==> config.mk <==
export PLATFORM = asap7
export DESIGN_NAME = posit_adder_pipe
export DESIGN_NICKNAME = d
export VERILOG_FILES = /design/src/rtl/posit_adder_pipe.sv
export SDC_FILE = /design/constraint.sdc
export NUM_CORES = 1
export LEC_CHECK = 0
export BUFFER_PORTS_ARGS = -buffer_cell BUFx2_ASAP7_75t_R
export CELL_PAD_IN_SITES_DETAIL_PLACEMENT = 1
export CELL_PAD_IN_SITES_GLOBAL_PLACEMENT = 1
export CORE_UTILIZATION = 30
export CORNER = BC
export CTS_BUF_LIST = BUFx8_ASAP7_75t_R
export CTS_CLUSTER_DIAMETER = 30
export DETAILED_ROUTE_END_ITERATION = 7
export MAX_ROUTING_LAYER = M5
export PLACE_DENSITY_LB_ADDON = 0.1
export REMOVE_ABC_BUFFERS = 1
export SLEW_MARGIN = 10
export SYNTH_ARGS = -nofsm -noshare
export SYNTH_HDL_FRONTEND = slang
export SYNTH_SLANG_ARGS = --single-unit
==> constraint.sdc <==
# times in ps, capacitances in fF
create_clock -name clk -period 850 [get_ports clk]
set_input_delay 42.5 -clock clk [delete_from_list [all_inputs] [get_ports clk]]
set_output_delay 42.5 -clock clk [all_outputs]
set_load 5 [all_outputs]
==> src/rtl/posit_adder_pipe.sv <==
`timescale 1ns/1ps
// posit_adder_pipe: three-stage posit add/sub on decoded fields.
// Stage 1 compares and swaps the operands, stage 2 aligns and adds,
// stage 3 normalises. The result is unrounded and comes with guard, round
// and sticky bits for the encoder. One global enable stalls all stages
// together while the output is held.
//
// state | meaning
// ------+-------------------------------------------------------------
// (none) | straight pipeline with no FSM; r1/r2/r3 valid bits mark
//        | which stages hold a live operation
module posit_adder_pipe #(
  parameter int POSIT_WIDTH = 8,
  parameter int POSIT_ES    = 1,
  localparam int FW = POSIT_WIDTH - 3 - POSIT_ES,
  localparam int SW = $clog2(POSIT_WIDTH - 1) + POSIT_ES + 1
) (
  input  logic                 clk,
  input  logic                 rst,
  input  logic                 in_valid,
  output logic                 in_ready,
  input  logic                 op1_sign,
  input  logic                 op1_nar,
  input  logic                 op1_zero,
  input  logic signed [SW-1:0] op1_scale,
  input  logic [FW-1:0]        op1_fraction,
  input  logic                 op2_sign,
  input  logic                 op2_nar,
  input  logic                 op2_zero,
  input  logic signed [SW-1:0] op2_scale,
  input  logic [FW-1:0]        op2_fraction,
  input  logic                 sub,
  output logic                 out_valid,
  input  logic                 out_ready,
  output logic                 res_sign,
  output logic                 res_nar,
  output logic                 res_zero,
  output logic signed [SW:0]   res_scale,
  output logic [FW-1:0]        res_fraction,
  output logic                 res_guard,
  output logic                 res_round,
  output logic                 res_sticky
);

  // Significand with hidden bit and three extra bits for guard/round/sticky.
  localparam int MW   = FW + 4;
  localparam int SUMW = FW + 5;
  localparam int SW1  = SW + 1;
  localparam int LZW  = $clog2(MW + 1);
  localparam logic [SW1-1:0] C_MAX_SHIFT = SW1'(MW);

  // Position of the leading one, counted from the MSB.
  function automatic logic [LZW-1:0] f_lzc(input logic [MW-1:0] v);
    logic [LZW-1:0] n;
    logic           found;
    n     = '0;
    found = 1'b0;
    for (int i = MW - 1; i >= 0; i--) begin
      if (!found && v[i]) found = 1'b1;
      else if (!found)    n = n + 1'b1;
    end
    return n;
  endfunction

  logic w_en;

  // Stage 1 registers
  logic           r1_valid, r1_sign, r1_op, r1_nar, r1_both_zero, r1_pass;
  logic [SW-1:0]  r1_l_scale;
  logic [FW-1:0]  r1_l_frac, r1_s_frac;
  logic [SW1-1:0] r1_shift;

  // Stage 2 registers
  logic            r2_valid, r2_sign, r2_nar, r2_both_zero, r2_pass;
  logic [SW-1:0]   r2_l_scale;
  logic [FW-1:0]   r2_l_frac;
  logic [SUMW-1:0] r2_sum;

  // Stage 3 (output) registers
  logic           r3_valid, r3_sign, r3_nar, r3_zero, r3_guard, r3_round, r3_sticky;
  logic [SW1-1:0] r3_scale;
  logic [FW-1:0]  r3_frac;

  assign w_en     = !r3_valid | out_ready;
  assign in_ready = w_en;

  // Stage 1 comparison and swap
  logic           w_op2_sign_eff, w_op2_gt, w_swap;
  logic           w_l_sign, w_s_sign;
  logic [SW-1:0]  w_l_scale, w_s_scale;
  logic [FW-1:0]  w_l_frac, w_s_frac;
  logic [SW1-1:0] w_shift;

  assign w_op2_sign_eff = op2_sign ^ sub;
  assign w_op2_gt = (op2_scale > op1_scale) ||
                    ((op2_scale == op1_scale) && (op2_fraction > op1_fraction));
  // A zero operand never becomes L, so a single non-zero operand passes through.
  assign w_swap    = op1_zero ? 1'b1 : (op2_zero ? 1'b0 : w_op2_gt);
  assign w_l_sign  = w_swap ? w_op2_sign_eff : op1_sign;
  assign w_s_sign  = w_swap ? op1_sign       : w_op2_sign_eff;
  assign w_l_scale = w_swap ? op2_scale      : op1_scale;
  assign w_s_scale = w_swap ? op1_scale      : op2_scale;
  assign w_l_frac  = w_swap ? op2_fraction   : op1_fraction;
  assign w_s_frac  = w_swap ? op1_fraction   : op2_fraction;
  assign w_shift   = {w_l_scale[SW-1], w_l_scale} - {w_s_scale[SW-1], w_s_scale};

  // Stage 1 register: ordered operands, shift distance and special-case flags
  always_ff @(posedge clk or posedge rst) begin
    if (rst) begin
      r1_valid     <= 1'b0;
      r1_sign      <= 1'b0;
      r1_op        <= 1'b0;
      r1_nar       <= 1'b0;
      r1_both_zero <= 1'b0;
      r1_pass      <= 1'b0;
      r1_l_scale   <= '0;
      r1_l_frac    <= '0;
      r1_s_frac    <= '0;
      r1_shift     <= '0;
    end else if (w_en) begin
      r1_valid     <= in_valid;
      r1_sign      <= w_l_sign;
      r1_op        <= (w_l_sign == w_s_sign);
      r1_nar       <= op1_nar | op2_nar;
      r1_both_zero <= op1_zero & op2_zero;
      r1_pass      <= op1_zero ^ op2_zero;
      r1_l_scale   <= w_l_scale;
      r1_l_frac    <= w_l_frac;
      r1_s_frac    <= w_s_frac;
      r1_shift     <= w_shift;
    end
  end

  // Stage 2 alignment with sticky collection, then add/subtract
  logic [SW1-1:0]  w_amt;
  logic [MW-1:0]   w_s_sig, w_l_sig, w_s_shr, w_lost_mask, w_s_al;
  logic            w_align_sticky;
  logic [SUMW-1:0] w_sum;

  assign w_amt          = (r1_shift > C_MAX_SHIFT) ? C_MAX_SHIFT : r1_shift;
  assign w_s_sig        = {1'b1, r1_s_frac, 3'b000};
  assign w_l_sig        = {1'b1, r1_l_frac, 3'b000};
  assign w_s_shr        = w_s_sig >> w_amt;
  assign w_lost_mask    = ~({MW{1'b1}} << w_amt);
  assign w_align_sticky = |(w_s_sig & w_lost_mask);
  assign w_s_al         = w_s_shr | {{(MW-1){1'b0}}, w_align_sticky};
  // L magnitude >= aligned S, so the difference never goes negative.
  assign w_sum = r1_op ? ({1'b0, w_l_sig} + {1'b0, w_s_al})
                       : ({1'b0, w_l_sig} - {1'b0, w_s_al});

  // Stage 2 register: raw sum plus the fields needed for pass-through
  always_ff @(posedge clk or posedge rst) begin
    if (rst) begin
      r2_valid     <= 1'b0;
      r2_sign      <= 1'b0;
      r2_nar       <= 1'b0;
      r2_both_zero <= 1'b0;
      r2_pass      <= 1'b0;
      r2_l_scale   <= '0;
      r2_l_frac    <= '0;
      r2_sum       <= '0;
    end else if (w_en) begin
      r2_valid     <= r1_valid;
      r2_sign      <= r1_sign;
      r2_nar       <= r1_nar;
      r2_both_zero <= r1_both_zero;
      r2_pass      <= r1_pass;
      r2_l_scale   <= r1_l_scale;
      r2_l_frac    <= r1_l_frac;
      r2_sum       <= w_sum;
    end
  end

  // Stage 3 normalisation
  logic           w_carry, w_sum_is_zero;
  logic [LZW-1:0] w_lzc;
  logic [MW-1:0]  w_shl;
  logic [MW-2:0]  w_frac_grs;
  logic [SW1-1:0] w_l_scale_ext, w_norm_scale;

  assign w_carry       = r2_sum[SUMW-1];
  assign w_lzc         = f_lzc(r2_sum[MW-1:0]);
  assign w_shl         = r2_sum[MW-1:0] << w_lzc;
  // After shifting by the LZC the MSB is set unless the sum cancelled to zero.
  assign w_sum_is_zero = !w_carry && !w_shl[MW-1];
  assign w_l_scale_ext = {r2_l_scale[SW-1], r2_l_scale};
  assign w_frac_grs    = w_carry ? {r2_sum[SUMW-2:2], r2_sum[1] | r2_sum[0]}
                                 : w_shl[MW-2:0];
  assign w_norm_scale  = w_carry ? (w_l_scale_ext + {{(SW1-1){1'b0}}, 1'b1})
                                 : (w_l_scale_ext - {{(SW1-LZW){1'b0}}, w_lzc});

  logic           w_n_sign, w_n_nar, w_n_zero, w_n_guard, w_n_round, w_n_sticky;
  logic [SW1-1:0] w_n_scale;
  logic [FW-1:0]  w_n_frac;

  // Select the stage 3 result: specials take priority over arithmetic
  always_comb begin
    w_n_sign   = 1'b0;
    w_n_nar    = 1'b0;
    w_n_zero   = 1'b0;
    w_n_scale  = '0;
    w_n_frac   = '0;
    w_n_guard  = 1'b0;
    w_n_round  = 1'b0;
    w_n_sticky = 1'b0;
    if (r2_nar) begin
      w_n_nar = 1'b1;
    end else if (r2_both_zero) begin
      w_n_zero = 1'b1;
    end else if (r2_pass) begin
      w_n_sign  = r2_sign;
      w_n_scale = w_l_scale_ext;
      w_n_frac  = r2_l_frac;
    end else if (w_sum_is_zero) begin
      w_n_zero = 1'b1;
    end else begin
      w_n_sign   = r2_sign;
      w_n_scale  = w_norm_scale;
      w_n_frac   = w_frac_grs[MW-2:3];
      w_n_guard  = w_frac_grs[2];
      w_n_round  = w_frac_grs[1];
      w_n_sticky = w_frac_grs[0];
    end
  end

  // Stage 3 register: holds the result while downstream stalls
  always_ff @(posedge clk or posedge rst) begin
    if (rst) begin
      r3_valid  <= 1'b0;
      r3_sign   <= 1'b0;
      r3_nar    <= 1'b0;
      r3_zero   <= 1'b0;
      r3_scale  <= '0;
      r3_frac   <= '0;
      r3_guard  <= 1'b0;
      r3_round  <= 1'b0;
      r3_sticky <= 1'b0;
    end else if (w_en) begin
      r3_valid  <= r2_valid;
      r3_sign   <= w_n_sign;
      r3_nar    <= w_n_nar;
      r3_zero   <= w_n_zero;
      r3_scale  <= w_n_scale;
      r3_frac   <= w_n_frac;
      r3_guard  <= w_n_guard;
      r3_round  <= w_n_round;
      r3_sticky <= w_n_sticky;
    end
  end

  assign out_valid    = r3_valid;
  assign res_sign     = r3_sign;
  assign res_nar      = r3_nar;
  assign res_zero     = r3_zero;
  assign res_scale    = r3_scale;
  assign res_fraction = r3_frac;
  assign res_guard    = r3_guard;
  assign res_round    = r3_round;
  assign res_sticky   = r3_sticky;

endmodule

# Word-level counts from Yosys, hierarchy flattened
# Index checks and enable logic that the tools add are counted.
[classes]
addsub = 12
n_lt_le_gt_ge = 3
eq_ne = 2
shift = 3
muxes = 63
bitwise_logic = 9
reduce_logical = 21
[op_table]
columns = ["cell", "count"]
rows = [
  ["$mux 4", 20],
  ["$mux 6", 6],
  ["$mux 1", 33],
  ["$add 4x1->4 const B", 7],
  ["$sub 5x5->6", 2],
  ["$logic_not 1->1", 10],
  ["$mux 5", 2],
  ["$add 8x8->9", 1],
  ["$logic_and 1x1->1", 9],
  ["$mux 9", 1],
  ["$sub 8x8->9", 1],
  ["$and 8x8->8", 1],
  ["$not 8->8", 1],
  ["$or 8x1->8", 1],
  ["$reduce_or 8->1", 1],
  ["$shl 8x4->8", 1],
  ["$shl 8x6->8 const A", 1],
  ["$shr 8x6->8", 1],
  ["$mux 7", 1],
  ["$add 5x2->6 const B", 1],
  ["$gt 6x4->1 const B", 1],
  ["$eq 5x5->1", 1],
  ["$gt 5x5->1", 1],
  ["$gt 4x4->1", 1],
  ["5 further kinds", 8],
]
[word_totals]
register_bits = 65
input_bits = 29
out_inout_bits = 18
elab_cells = 140

# Longest topological paths before layout
# Gate-level depths: netlist of run 1.
[logic_depth]
ltp_word = 29
ltp_mapped = 14
depth_no_buf = 12

# Worst setup path after synthesis of run 1
# No wires, ideal clock.
[synth_path]
path_kind = "flip-flop to flip-flop"
startpoint = "reg r2_sum[4]"
endpoint = "reg r3_scale[4] (netlist: res_scale[4])"
setup_time_ps = 5.9
arrival_time_ps = 328.5
required_time_ps = 844.1
slack_ps = 515.6
path_stages_with_launch = 13
n_path_buf = 1
synth_period_minus_slack_ps = 334.4
cell_sequence = "DFFASRHQNx1 > AND4x1 > AND3x1 > AO221x2 > BUFx6f > XOR2x2 > NAND2x1 > FAx1 > INVx1 > MAJx2 > MAJx2 > FAx1 > AO222x2"
[synth_between]
elab_chain_cells = 21
elab_cells_between_ends = 35
classes_between = "5 x add/sub; 1 x shift; 18 x mux; 11 x reduce/logical"
[synth_rtl]
columns = ["element", "line_no", "text"]
rows = [
  ["start, declared", "77", "logic [SUMW-1:0] r2_sum;"],
  ["start signal, assigned", "170", "r2_sum <= w_sum;"],
  ["branches (longest 17 deep; another with $add 4x1->4)", "-", ""],
  ["$mux 6 *", "214", "end else if (w_sum_is_zero) begin"],
  ["$mux 6 *", "210", "end else if (r2_pass) begin"],
  ["$mux 6 *", "208", "end else if (r2_both_zero) begin"],
  ["$mux 6 *", "206", "if (r2_nar) begin"],
  ["end signal, assigned", "243", "r3_scale <= w_n_scale;"],
  ["end, declared", "81", "logic [SW1-1:0] r3_scale;"],
]
# Every way passes the cells marked *.
# A chain may end at the register's enable or synchronous reset.

# Final worst setup path of run 1
[layout_path]
startpoint = "reg r2_sum[5]"
endpoint = "reg r3_scale[4] (netlist: res_scale[4])"
[layout_between]
elab_chain_cells = 24
elab_cells_between_ends = 41
classes_between = "6 x add/sub; 1 x shift; 21 x mux; 13 x reduce/logical"
[layout_rtl]
columns = ["element", "line_no"]
rows = [
  ["branches (longest 20 deep; another with $add 4x1->4)", "-"],
  ["$mux 6 *", "214"],
  ["$mux 6 *", "210"],
  ["$mux 6 *", "208"],
  ["$mux 6 *", "206"],
]
# Marks and branches as above.

==> results of run 1 <==
## worst max-delay path: stages (launching register included)
cell         delay [ps]
DFFASRHQNx1          59
AND4x1               37
AND3x1               22
AO221x2              43
XOR2x2               33
NAND2x1               9
FAx1                 20
INVx1                16
MAJx2                25
MAJx2                21
FAx1                 30
AO222x2              33
## area by class of cell
class	count	area, µm²	area share (%)
multi-input combinational	367	40.0	50.2
sequential	65	24.6	30.9
tie	65	2.84	3.57
inverter	71	3.13	3.94
clock buffer	12	2.10	2.64
tap	112	3.27	4.10
timing repair buffer	47	3.44	4.32
clock inverter	3	0.190	0.238
## routing by layer
metal	vias up	GRT usage, %
M1	1956	-
M2	2866	15.0
M3	127	13.1
M4	30	1.30
M5	0	1.46
M6	0	-
M7	-	-
## cells in the final DEF, fill, tap and decap left out, types with 8 or more instances in the layout
master       synthesis  layout
XOR2x2               8       8
INVx1               71      70
NAND2x1             41      41
BUFx8                0      12
AND3x1              16      16
NOR2x1              22      22
OA211x2             25      25
DFFASRHQNx1         65      65
AO21x1              41      41
BUFx2               23      46
OR2x2                8       8
XNOR2x2             16      16
AOI21x1             23      23
OA21x2              45      45
OR3x1               23      23
TIEHIx1              1      65
AND2x2              29      29
## worst max-delay path by stage
stage	from	to	slack, ps	cells after the start
global route	out_valid$_DFFE_PP0P_	in_ready	476	4
global placement	out_ready	res_guard$_DFFE_PP0P_	493	9
detailed placement	out_ready	res_guard$_DFFE_PP0P_	490	9
CTS	out_valid$_DFFE_PP0P_	in_ready	492	4
finish	r2_sum[5]$_DFFE_PP0P_	res_scale[4]$_DFFE_PP0P_	494	11
floorplan	out_valid$_DFFE_PP0P_	res_guard$_DFFE_PP0P_	351	7
## cells by family after synthesis
kind of cell,count (synthesis)
other cells,1
buf+inv,99
flops,65
fa+ha+maj,8
compound gates,178
xor+xnor,25
simple gates,156
## stage by stage
stage                     instance area (µm²)  hold slack (ps)
after floorplan                          70.6             35.6
after global placement                   77.3             36.6
after detailed placement                 77.3             37.2
after CTS                                79.6             12.7
after global routing                     79.6             12.9
final                                    79.6             15.1
## power groups by stage
| stage | Combinational [W] | Clock (W) | Sequential [W] |
|---|---|---|---|
| after global placement | 0.000351 | 0 | 0.000204 |
| after global routing | 0.000367 | 0.000113 | 0.000205 |
| after floorplan | 0.000307 | 0 | 0.000196 |
| final | 0.000349 | 0.000107 | 0.000201 |
| after CTS | 0.000352 | 0.000109 | 0.000202 |
| after detailed placement | 0.000352 | 0 | 0.000204 |
## registers in the layout, summed over array words and instances, names as in the netlist, 4 cells and up
signal	count
res_scale	6
r1_s_frac	4
r1_l_scale	5
r2_l_frac	4
r1_l_frac	4
res_fraction	4
r2_sum	9
r1_shift	6
r2_l_scale	5
==> impl_results.md, run 1 <==
- Final setup margin: 494 ps
- Initial DRC count: 84
- GRT Util Overall: 8.28%
- Xor/xnor share of the synthesized area: 5.74%
- Post-synthesis sequential area ratio: 35.1%
- Final setup fails: 0
- Worst Path Max Fanout: 14
- P_int: 0.000398 W
- Via Count: 4,979
- Clock-pin slew on the worst setup and hold paths: ~11 ps
- RSZ-0062 raised after global routing: no
- Synth area leaders: DFFASRHQNx1, OA21x2, AO21x1
- Status: completed
- Adder-Cell Fraction of Synth Area: approximately 1.8%
- Setup TNS: 0 ps
- Simple-Gate Fraction of Synth Area: between 20% and 30%
- Hold_sp: in_valid
- Min Tclk post-route: 356 ps
- Post-synthesis cell type count: 45
- Die height: 17.3 µm
- Area Growth Syn to Fin: 13.5%
- RR Endpoint: res_scale[4]$_DFFE_PP0P_
- Placer Congestion: 0.609
- Fin cells: 742
- CTS tree: built
- Clock power frac: 16.2%
- Logic pwr share: ~53%
- Post-CTS Resized: 0
- Least-Margin Pin Slew: 210 ps
- Vias in the first global route: 4,779
- CTS buffer count: 9
- Ports: 47
- Sw Pwr: 0.000259 W
- Die width: 17.3 µm
- FILL cells: around 1,300
- Hold Path End: r1_valid$_DFFE_PP0P_
- Yosys reg bits: 65
- Worst setup SP type: flip-flop
- Lkg Pwr: approximately 41 nW
- Relative slew slack: 34.3%
- Post-synth ARST share: 100%
- Drt pass-1 iters: 2
- Crit path required time: 885 ps
- Clock sink count: 65
- Crit. End Element: flip-flop
- Crit path kind: flip-flop to flip-flop
- First-pass GRT wire length: around 2500 µm
- DR DRC count: 0
- Routed M2 length: 675 µm
- Synth area leader: DFFASRHQNx1
- DRT antenna net count: 0
- Overflow after GRT: 0
- M4 wire len: ~46 µm
- Skew-Pair Late Insertion Delay: 40 ps
- Setup Buffers After CTS: 0
- Yosys top cell area share: 35.1%
- Sequential power share: 30.6%
- Post-synth top cells: INVx1, DFFASRHQNx1, OA21x2, AO21x1, NAND2x1
- Worst reg2reg path startpoint: r2_sum[5]$_DFFE_PP0P_
- Hold Path Class: input port to flip-flop
- Mapped Cells: 532
- Hold Violations, Final: 0
- Largest net degree at the start of global routing: 66
- Initial Util: between 30% and 40%
- Share of layout cells above drive strength 1: 35.4%
- Total die area: 299 µm²
- Slew Limit Fails: 0
- Sw frac: 39.4%
- CTS root buf: BUFx8
- Hpwl dp: 1160 µm
- Peak supply drop: 1600 µV
- Nets@finish: 658
- Clock Skews: roughly 2.2 ps
- Core area: ~230 µm²
- Power per cell area: around 8300 nW/µm²
- Largest family of logic cells by synthesized area: compound AO/OA/AOI/OAI gates
- R2R depth: 11
- Post-route clock period utilization: 41.9%
- Final core utilization: between 30% and 40%
- Uppermost layer routed: M5
- M3 wire length: ~800 µm
- Worst endpoint data arrival time: 391 ps
- Worst reg2reg setup slack: 494 ps
- Syn_area_per_cell: roughly 0.13 µm²
- Rows: between 50 and 60
- # diodes: 0
- Post-synthesis compound-gate area fraction: 29.3%
- Max clock buf depth: 2
- DR vias/cell: 6.71
- Peak Freq: 2810 MHz
- Cell area after synthesis: about 70 µm²
- Ys Warns: 1
- Cell with the most instances after synthesis: INVx1
- Cts hold-fix bufs: 0
- Min-Delay Path Depth: 2
- # port buffers: 46
- CTS H-tree depth: 3
- Post-DR wirelength/cell: just over 2 µm
- Post-Place Cells: 727
- Detailed-route wire length: 1530 µm
- Final Power: 0.000657 W
- MaxCap Viol Count: 0
- Post-Place Setup Slack: 490 ps
- Ys flop type: DFFASRHQNx1
(Power assumes the default switching activity.)
==> inputs of run 2 (changes only) <==
--- a/config.mk
+++ b/config.mk
@@ -5,6 +5,7 @@
 export SDC_FILE = /design/constraint.sdc
 export NUM_CORES = 1
 export LEC_CHECK = 0
+export ABC_AREA = 1
 export BUFFER_PORTS_ARGS = -buffer_cell BUFx2_ASAP7_75t_R
 export CELL_PAD_IN_SITES_DETAIL_PLACEMENT = 1
 export CELL_PAD_IN_SITES_GLOBAL_PLACEMENT = 1
==> constraint.sdc (replaced) <==
# times in ps, capacitances in fF
create_clock -name clk -period 300 [get_ports clk]
set_input_delay 15 -clock clk [delete_from_list [all_inputs] [get_ports clk]]
set_output_delay 15 -clock clk [all_outputs]
set_load 5 [all_outputs]
==> run 2 against run 1 <==
Flip-flop and latch count is the same. Register-to-register slack lost 490 ps. Sequential power grew to 2.9 times the previous value. Sequential share of layout area shrank 0.69 points. First-iteration DRC count grew 42%. Die area shrank 3.4%. Fmax grew 22%. Synthesized area shrank 3.8%. Clock skew grew 0.33 ps. Cell area grew 2.3%. Non-clock buffer count grew 47. Worst setup slack lost 490 ps. Largest power group unchanged.
==> impl_results.md, run 2 <==
- RSZ-0062 raised after global routing: yes
- CTS buffer count: 9 (unchanged)
- Post-synth ARST share: 100% (unchanged)
- Hold Violations, Final: 0 (unchanged)
- Post-synthesis sequential area ratio: 36.5% (+1.4 points)
- Nets@finish: 721 (+9.6%)
- Ports: 47 (unchanged)
- Max clock buf depth: 2 (unchanged)
- Mapped Cells: 541 (+1.7%)
- Worst Path Max Fanout: 8 (-6)
- Crit path required time: 326 ps (-558 ps)
- Area Growth Syn to Fin: 20.7%
- CTS root buf: BUFx8
- CTS H-tree depth: 3 (unchanged)
- Cell area after synthesis: 67.5 µm² (-3.8%)
- Vias in the first global route: 4,946 (+3.5%)
- Largest net degree at the start of global routing: 66 (unchanged)
- Yosys top cell area share: 36.5% (+1.4 points)
- Ys Warns: 1 (unchanged)
- Status: completed
- Overflow after GRT: 0 (unchanged)
- MaxCap Viol Count: 0 (unchanged)
- # diodes: 0 (unchanged)
- Crit. End Element: flip-flop
- Clock sink count: 65 (unchanged)
- Syn_area_per_cell: 0.125 µm² (-5.4%)
- Post-route clock period utilization: 97.6% (+56 points)
- Post-synth top cells: INVx1, AO21x1, NOR2x1, DFFASRHQNx1, OAI21x1
- Worst reg2reg setup slack: 7 ps (-486 ps)
- Power per cell area: 25,400 nW/µm² (+210%)
- Hold Path End: r1_s_frac[1]$_DFFE_PP0P_
- Post-Place Cells: 766 (+5.4%)
- Post-synthesis cell type count: 36 (-20%)
- Most flops, register: r2_sum
- Least-Margin Pin Slew: 232 ps (+22.3 ps)
- Post-DR wirelength/cell: 1.87 µm (-9.3%)
- Placed cell area: 77.5 µm² (+0.23%)
- CTS tree: built
- Crit path kind: flip-flop to flip-flop
- Yosys reg bits: 65 (unchanged)
- Synth area leader: DFFASRHQNx1
- Largest register FFs: 9 (unchanged)
- R2R depth: 13 (+2)
- DRT antenna net count: 0 (unchanged)
- Min-Delay Path Depth: 4 (+2)
- Initial DRC count: 119 (+42%)
- Die width: 17.0 µm (-1.7%)
- Fin cells: 804 (+8.4%)
- Die height: 17.0 µm (-1.7%)
- Drt pass-1 iters: 3 (+1)
- Hold Path Class: input port to flip-flop
- GRT Util Overall: 8.63% (+0.35 points)
- Initial Util: 30.4% (-0.094 points)
- Min Tclk post-route: 293 ps (-63.7 ps)
- Cell with the most instances after synthesis: INVx1
- Lkg Pwr: 40.4 nW (-2.1%)
- Relative slew slack: 27.4% (-7.0 points)
- Placer Congestion: 0.606 (-0.56%)
- Skew-Pair Late Insertion Delay: 41 ps (about the same)
- Peak supply drop: 4730 µV (+200%)
- # port buffers: 46 (unchanged)
- Synth area leaders: DFFASRHQNx1, AO21x1, NOR2x1
- Ys flop type: DFFASRHQNx1
- Peak Freq: 3420 MHz (+22%)
- Hold_sp: op2_fraction[1]
- Share of layout cells above drive strength 1: 25.4% (-10 points)
- Post-route cell area: 81.4 µm² (+2.3%)
- DR DRC count: 0 (unchanged)
- Total die area: 289 µm² (-3.4%)
- Via Count: 4,880 (-2.0%)
- Worst reg2reg path startpoint: r1_shift[4]$_DFFE_PP0P_
- Worst endpoint data arrival time: 319 ps (-72 ps)
- Worst setup SP type: flip-flop
- Final setup fails: 0 (unchanged)
- First-pass GRT wire length: 2440 µm (-1.7%)
- Slew Limit Fails: 0 (unchanged)
- RR Endpoint: r2_sum[7]$_DFFE_PP0P_
- Clock-pin slew on the worst setup and hold paths: 12 ps (about the same)
- Core area: 222 µm² (-3.5%)
- Rows: 55 (-1.8%)
- Clock Skews: 2.55 ps (+0.333 ps)
- Detailed-route wire length: 1500 µm (-1.7%)
- Commonest cells after routing, fill and taps aside: INVx1, AO21x1, NOR2x1
- Hpwl dp: 1200 µm (+3.0%)
- DR vias/cell: 6.07 (-9.5%)
- Most common cell after layout, fill and taps aside: INVx1
[run 2: repair_timing]
action / 4_1_cts / 5_1_grt
resized for setup: 0 / 4
hold buffers: 12 / 0
setup buffers: 0 / 10
setup endpoints to repair: 0 / 4
hold endpoints to repair: 8 / 0
[run 2: critical path, cell delays in order, from the launching register on]
cell         delay, ps
DFFASRHQNx1         56
NAND3x2             34
BUFx3               20
OAI21x1             13
NOR2x1              19
NOR3x1              15
XOR2x2              32
NAND2x2              8
OAI21x1             12
OAI21x1             12
NAND2x1             12
OAI21x1             13
XOR2x1              20
OAI21x1              9
[run 2: logic make-up after synthesis]
kind of cell             Yosys count  synth area share [%]
AO/OA/AOI/OAI                    188                  29.3
AND/OR/NAND/NOR                  149                  20.4
buffers and inverters            119                  8.95
flip-flops                        65                  36.5
XOR/XNOR                          15                  3.59
adder cells (fa/ha/maj)            4                  1.10
other                              1                0.0648
[run 2: stage by stage]
| step | TNS [ps] | setup WS (ps) | utilization (%) | power [W] | hold WS (ps) |
|---|---|---|---|---|---|
| 5_1_grt | -10.4 | -5.79 | 36.7 | 0.00216 | 3.38 |
| 3_5_place_dp | 0 | 4.08 | 34.9 | 0.00177 | 30.4 |
| 2_1_floorplan | -3750 | -125 | - | 0.00156 | 15.8 |
| 3_3_place_gp | 0 | 7.81 | 34.9 | 0.00176 | 30.3 |
| 6_report | 0 | 7.32 | 36.7 | 0.00207 | 3.40 |
| 4_1_cts | 0 | 2.33 | 36.2 | 0.00205 | 2.65 |
[run 2: metal layers]
| layer | up-vias | wire [µm] | share of wire, % | track usage (%) |
|---|---|---|---|---|
| M1 | 1985 | - | - | - |
| M2 | 2760 | 647 | 43 | 15.1 |
| M3 | 103 | 759 | 50 | 13.9 |
| M4 | 32 | 60 | 4.0 | 1.58 |
| M5 | 0 | 37 | 2.5 | 1.61 |
| M6 | 0 | 0 | 0 | - |
| M7 | - | 0 | 0 | - |
[run 2: worst max-delay path by stage]
stage | endpoint | slack, ps | cells past startpoint | from
after floorplan | r1_s_frac[2]$_DFFE_PP0P_ | -125 | 4 | out_valid$_DFFE_PP0P_
after global placement | r2_sum[6]$_DFFE_PP0P_ | 8 | 15 | r1_shift[5]$_DFFE_PP0P_
after detailed placement | r2_sum[6]$_DFFE_PP0P_ | 4 | 15 | r1_shift[5]$_DFFE_PP0P_
after CTS | r2_sum[6]$_DFFE_PP0P_ | 2 | 15 | r1_shift[5]$_DFFE_PP0P_
after global routing | r2_sum[6]$_DFFE_PP0P_ | -6 | 14 | r1_shift[4]$_DFFE_PP0P_
final | r2_sum[7]$_DFFE_PP0P_ | 7 | 13 | r1_shift[4]$_DFFE_PP0P_
[run 2: where the power goes]
part | leakage (nW) | switching, W | internal, W
Combinational | 31.3 | 0.000659 | 0.000554
Clock | 1.66 | 0.000134 | 0.000145
Sequential | 7.46 | 0.000104 | 0.000475
Total | 40.4 | 0.000897 | 0.00117
[run 2: layout make-up]
| type | instances | area, µm² |
|---|---|---|
| fill | 1403 | 141 |
| multi-input combinational | 356 | 36.9 |
| sequential | 65 | 24.6 |
| timing repair buffer | 94 | 7.44 |
| inverter | 98 | 4.40 |
| tap | 110 | 3.21 |
| tie | 65 | 2.84 |
| clock buffer | 9 | 1.57 |
| clock inverter | 7 | 0.467 |
==> inputs of run 3 (changes only) <==
--- a/config.mk
+++ b/config.mk
@@ -9,6 +9,7 @@
 export BUFFER_PORTS_ARGS = -buffer_cell BUFx2_ASAP7_75t_R
 export CELL_PAD_IN_SITES_DETAIL_PLACEMENT = 1
 export CELL_PAD_IN_SITES_GLOBAL_PLACEMENT = 1
+export CORE_ASPECT_RATIO = 1.75
 export CORE_UTILIZATION = 30
 export CORNER = BC
 export CTS_BUF_LIST = BUFx8_ASAP7_75t_R
==> run 3 against run 2 <==
Worst hold slack worse by 1.1 ps. First-iteration DRC count shrank 4.2%. Combinational power is essentially flat. Sequential power about the same. Cell area rose by 2.0%. Fmax down 2.3%. Largest cell class unchanged. Largest power group unchanged. Critical path type unchanged.
==> impl_results.md, run 3 (synthesis results as in run 2) <==
- Status: completed
- Share of layout cells above drive strength 1: 25.8% (+0.46 points)
- Most flops, register: r2_sum
- Hold Violations, Final: 0 (unchanged)
- Min Tclk post-route: 299 ps (+6.75 ps)
- Placer Congestion: 0.574 (-5.4%)
- Clock sink count: 65 (unchanged)
- Core area: 222 µm² (+0.14%)
- Total die area: 291 µm² (+0.81%)
- Register area: 24.6 µm² (unchanged)
- Overflow after GRT: 0 (unchanged)
- DR DRC count: 0 (unchanged)
- # port buffers: 46 (unchanged)
- Post-Place Cells: 804 (+5.0%)
- Largest net degree at the start of global routing: 56 (-15%)
- Post-route clock period utilization: 99.8% (+2.2 points)
- Final setup fails: 0 (unchanged)
- Power per cell area: 25,100 nW/µm² (-1.1%)
- First-pass GRT wire length: 2550 µm (+4.6%)
- CTS tree: built
- Ports: 47 (unchanged)
- Worst endpoint data arrival time: 327 ps (+8 ps)
- Die height: 21.8 µm (+28%)
- Nets@finish: 724 (+0.42%)
- Relative slew slack: 40.3% (+13 points)
- Vias in the first global route: 5,121 (+3.5%)
- Via Count: 4,895 (+0.31%)
- Hpwl dp: 1280 µm (+6.7%)
- CTS buffer count: 9 (unchanged)
- Drt pass-1 iters: 4 (+1)
- Crit path kind: flip-flop to flip-flop
- Largest register FFs: 9 (unchanged)
- Die width: 13.3 µm (-22%)
- GRT Util Overall: 9.15% (+0.51 points)
- Worst Path Max Fanout: 4 (-4)
- Initial DRC count: 114 (-4.2%)
- Initial Util: 30.3% (-0.044 points)
- DRT antenna net count: 0 (unchanged)
- Multi-input logic area: 36.9 µm² (about the same)
- Peak supply drop: 10,400 µV (+120%)
- Clock Skews: 2.31 ps (-0.239 ps)
- # diodes: 0 (unchanged)
- Detailed-route wire length: 1570 µm (+4.2%)
- Area Growth Syn to Fin: 23.2%
- MaxCap Viol Count: 0 (unchanged)
- Hold Path Class: input port to flip-flop
- Rows: 73 (+33%)
- RSZ-0062 raised after global routing: yes
- Clock-pin slew on the worst setup and hold paths: 13 ps (about the same)
- DR vias/cell: 5.81 (-4.3%)
- Slew Limit Fails: 0 (unchanged)
- Peak Freq: 3340 MHz (-2.3%)
- Lkg Pwr: 40.6 nW (+0.59%)
- Max clock buf depth: 2 (unchanged)
- CTS root buf: BUFx8
- FILL cells: 1,436 (+2.4%)
- Worst setup SP type: flip-flop
- Fin cells: 843 (+4.9%)
- Post-DR wirelength/cell: 1.86 µm (-0.63%)
- Least-Margin Pin Slew: 191 ps (-41.2 ps)
- CTS H-tree depth: 3 (unchanged)
- Most common cell after layout, fill and taps aside: INVx1
- Setup TNS: 0 ps (unchanged)
- Commonest cells after routing, fill and taps aside: INVx1, AO21x1, NOR2x1
- Crit. End Element: flip-flop
- Crit path required time: 328 ps (about the same)
- Skew-Pair Late Insertion Delay: 42 ps (about the same)
-- run 3: cell types whose count changed in the layout (fill, tap and decap cells not counted), sizes merged --
cell / delta
INV: -1
BUF: +3
CKINVDC: +1
-- run 3: what timing repair did --
action | 4_1_cts | 5_1_grt
resized for setup | 0 | 3
setup buffers | 0 | 8
hold endpoints to repair | 10 | 0
hold buffers | 15 | 0
setup endpoints to repair | 0 | 8
-- run 3: final cells by class --
class	instances	share of cell area (%)
Clock buffer	9	1.90
Clock inverter	7	1.04
Sequential cell	65	29.7
Timing Repair Buffer	97	9.21
Inverter	98	5.30
Multi-Input combinational cell	356	44.4
Tie cell	65	3.42
Tap cell	146	5.12
-- run 3: worst paths after layout --
kind                       slack (ps)                   endpoint  depth (start not counted)                       from
setup / recovery                  0.6      r2_sum[6]$_DFFE_PP0P_                         15    r1_shift[3]$_DFFE_PP0P_
hold / removal                      2   r1_s_frac[1]$_DFFE_PP0P_                          4            op2_fraction[1]
setup reg to reg                  0.6      r2_sum[6]$_DFFE_PP0P_                         15    r1_shift[3]$_DFFE_PP0P_
hold reg to reg                    40  r1_l_scale[1]$_DFFE_PP0P_                          1  r1_l_scale[1]$_DFFE_PP0P_
max in group asynchronous         219   res_scale[5]$_DFFE_PP0P_                          3                        rst
min in group asynchronous           9  r1_l_scale[4]$_DFFE_PP0P_                          2                        rst
-- run 3: critical path: stages (launching register included) --
cell and delay [ps]:
DFFASRHQNx1 60, NAND2x2 16, NOR2x2 15, NAND2x1 18, NOR2x1 12, NOR2x1 16, NOR2x1 11, OAI22x1 17
NOR2x1 16, AOI21x1 17, OAI21x1 12, OAI21x1 14, NOR2x1 9, AO21x1 19, XOR2x2 20, AOI21x1 8
-- run 3: stage by stage --
| step | util (%) | hold WS [ps] | setup slack, ps | power, W | area (µm²) |
|---|---|---|---|---|---|
| 2_1_floorplan | - | 15.8 | -125 | 0.00156 | 68.6 |
| 3_3_place_gp | 35.4 | 29.9 | 8.87 | 0.00176 | 78.7 |
| 3_5_place_dp | 35.4 | 30.3 | 2.61 | 0.00177 | 78.7 |
| 4_1_cts | 37.0 | 0.474 | 0.647 | 0.00208 | 82.2 |
| 5_1_grt | 37.4 | 1.41 | -11.6 | 0.00218 | 83.1 |
| 6_report | 37.4 | 2.32 | 0.567 | 0.00209 | 83.1 |
-- run 3: power breakdown --
part           switching, W  total (W)  internal, W
combinational      0.000658    0.00121     0.000548
clock              0.000150   0.000301     0.000151
sequential         0.000107   0.000581     0.000474
-- run 3: layer usage --
| layer | track usage, % | vias up | part of all wire, % | routed length (µm) |
|---|---|---|---|---|
| M7 | - | - | 0 | 0 |
| M6 | - | 0 | 0 | 0 |
| M5 | 2.17 | 0 | 2.7 | 42 |
| M4 | 1.87 | 37 | 2.9 | 45 |
| M3 | 17.5 | 99 | 61 | 959 |
| M2 | 12.0 | 2768 | 33 | 519 |
| M1 | - | 1991 | - | - |
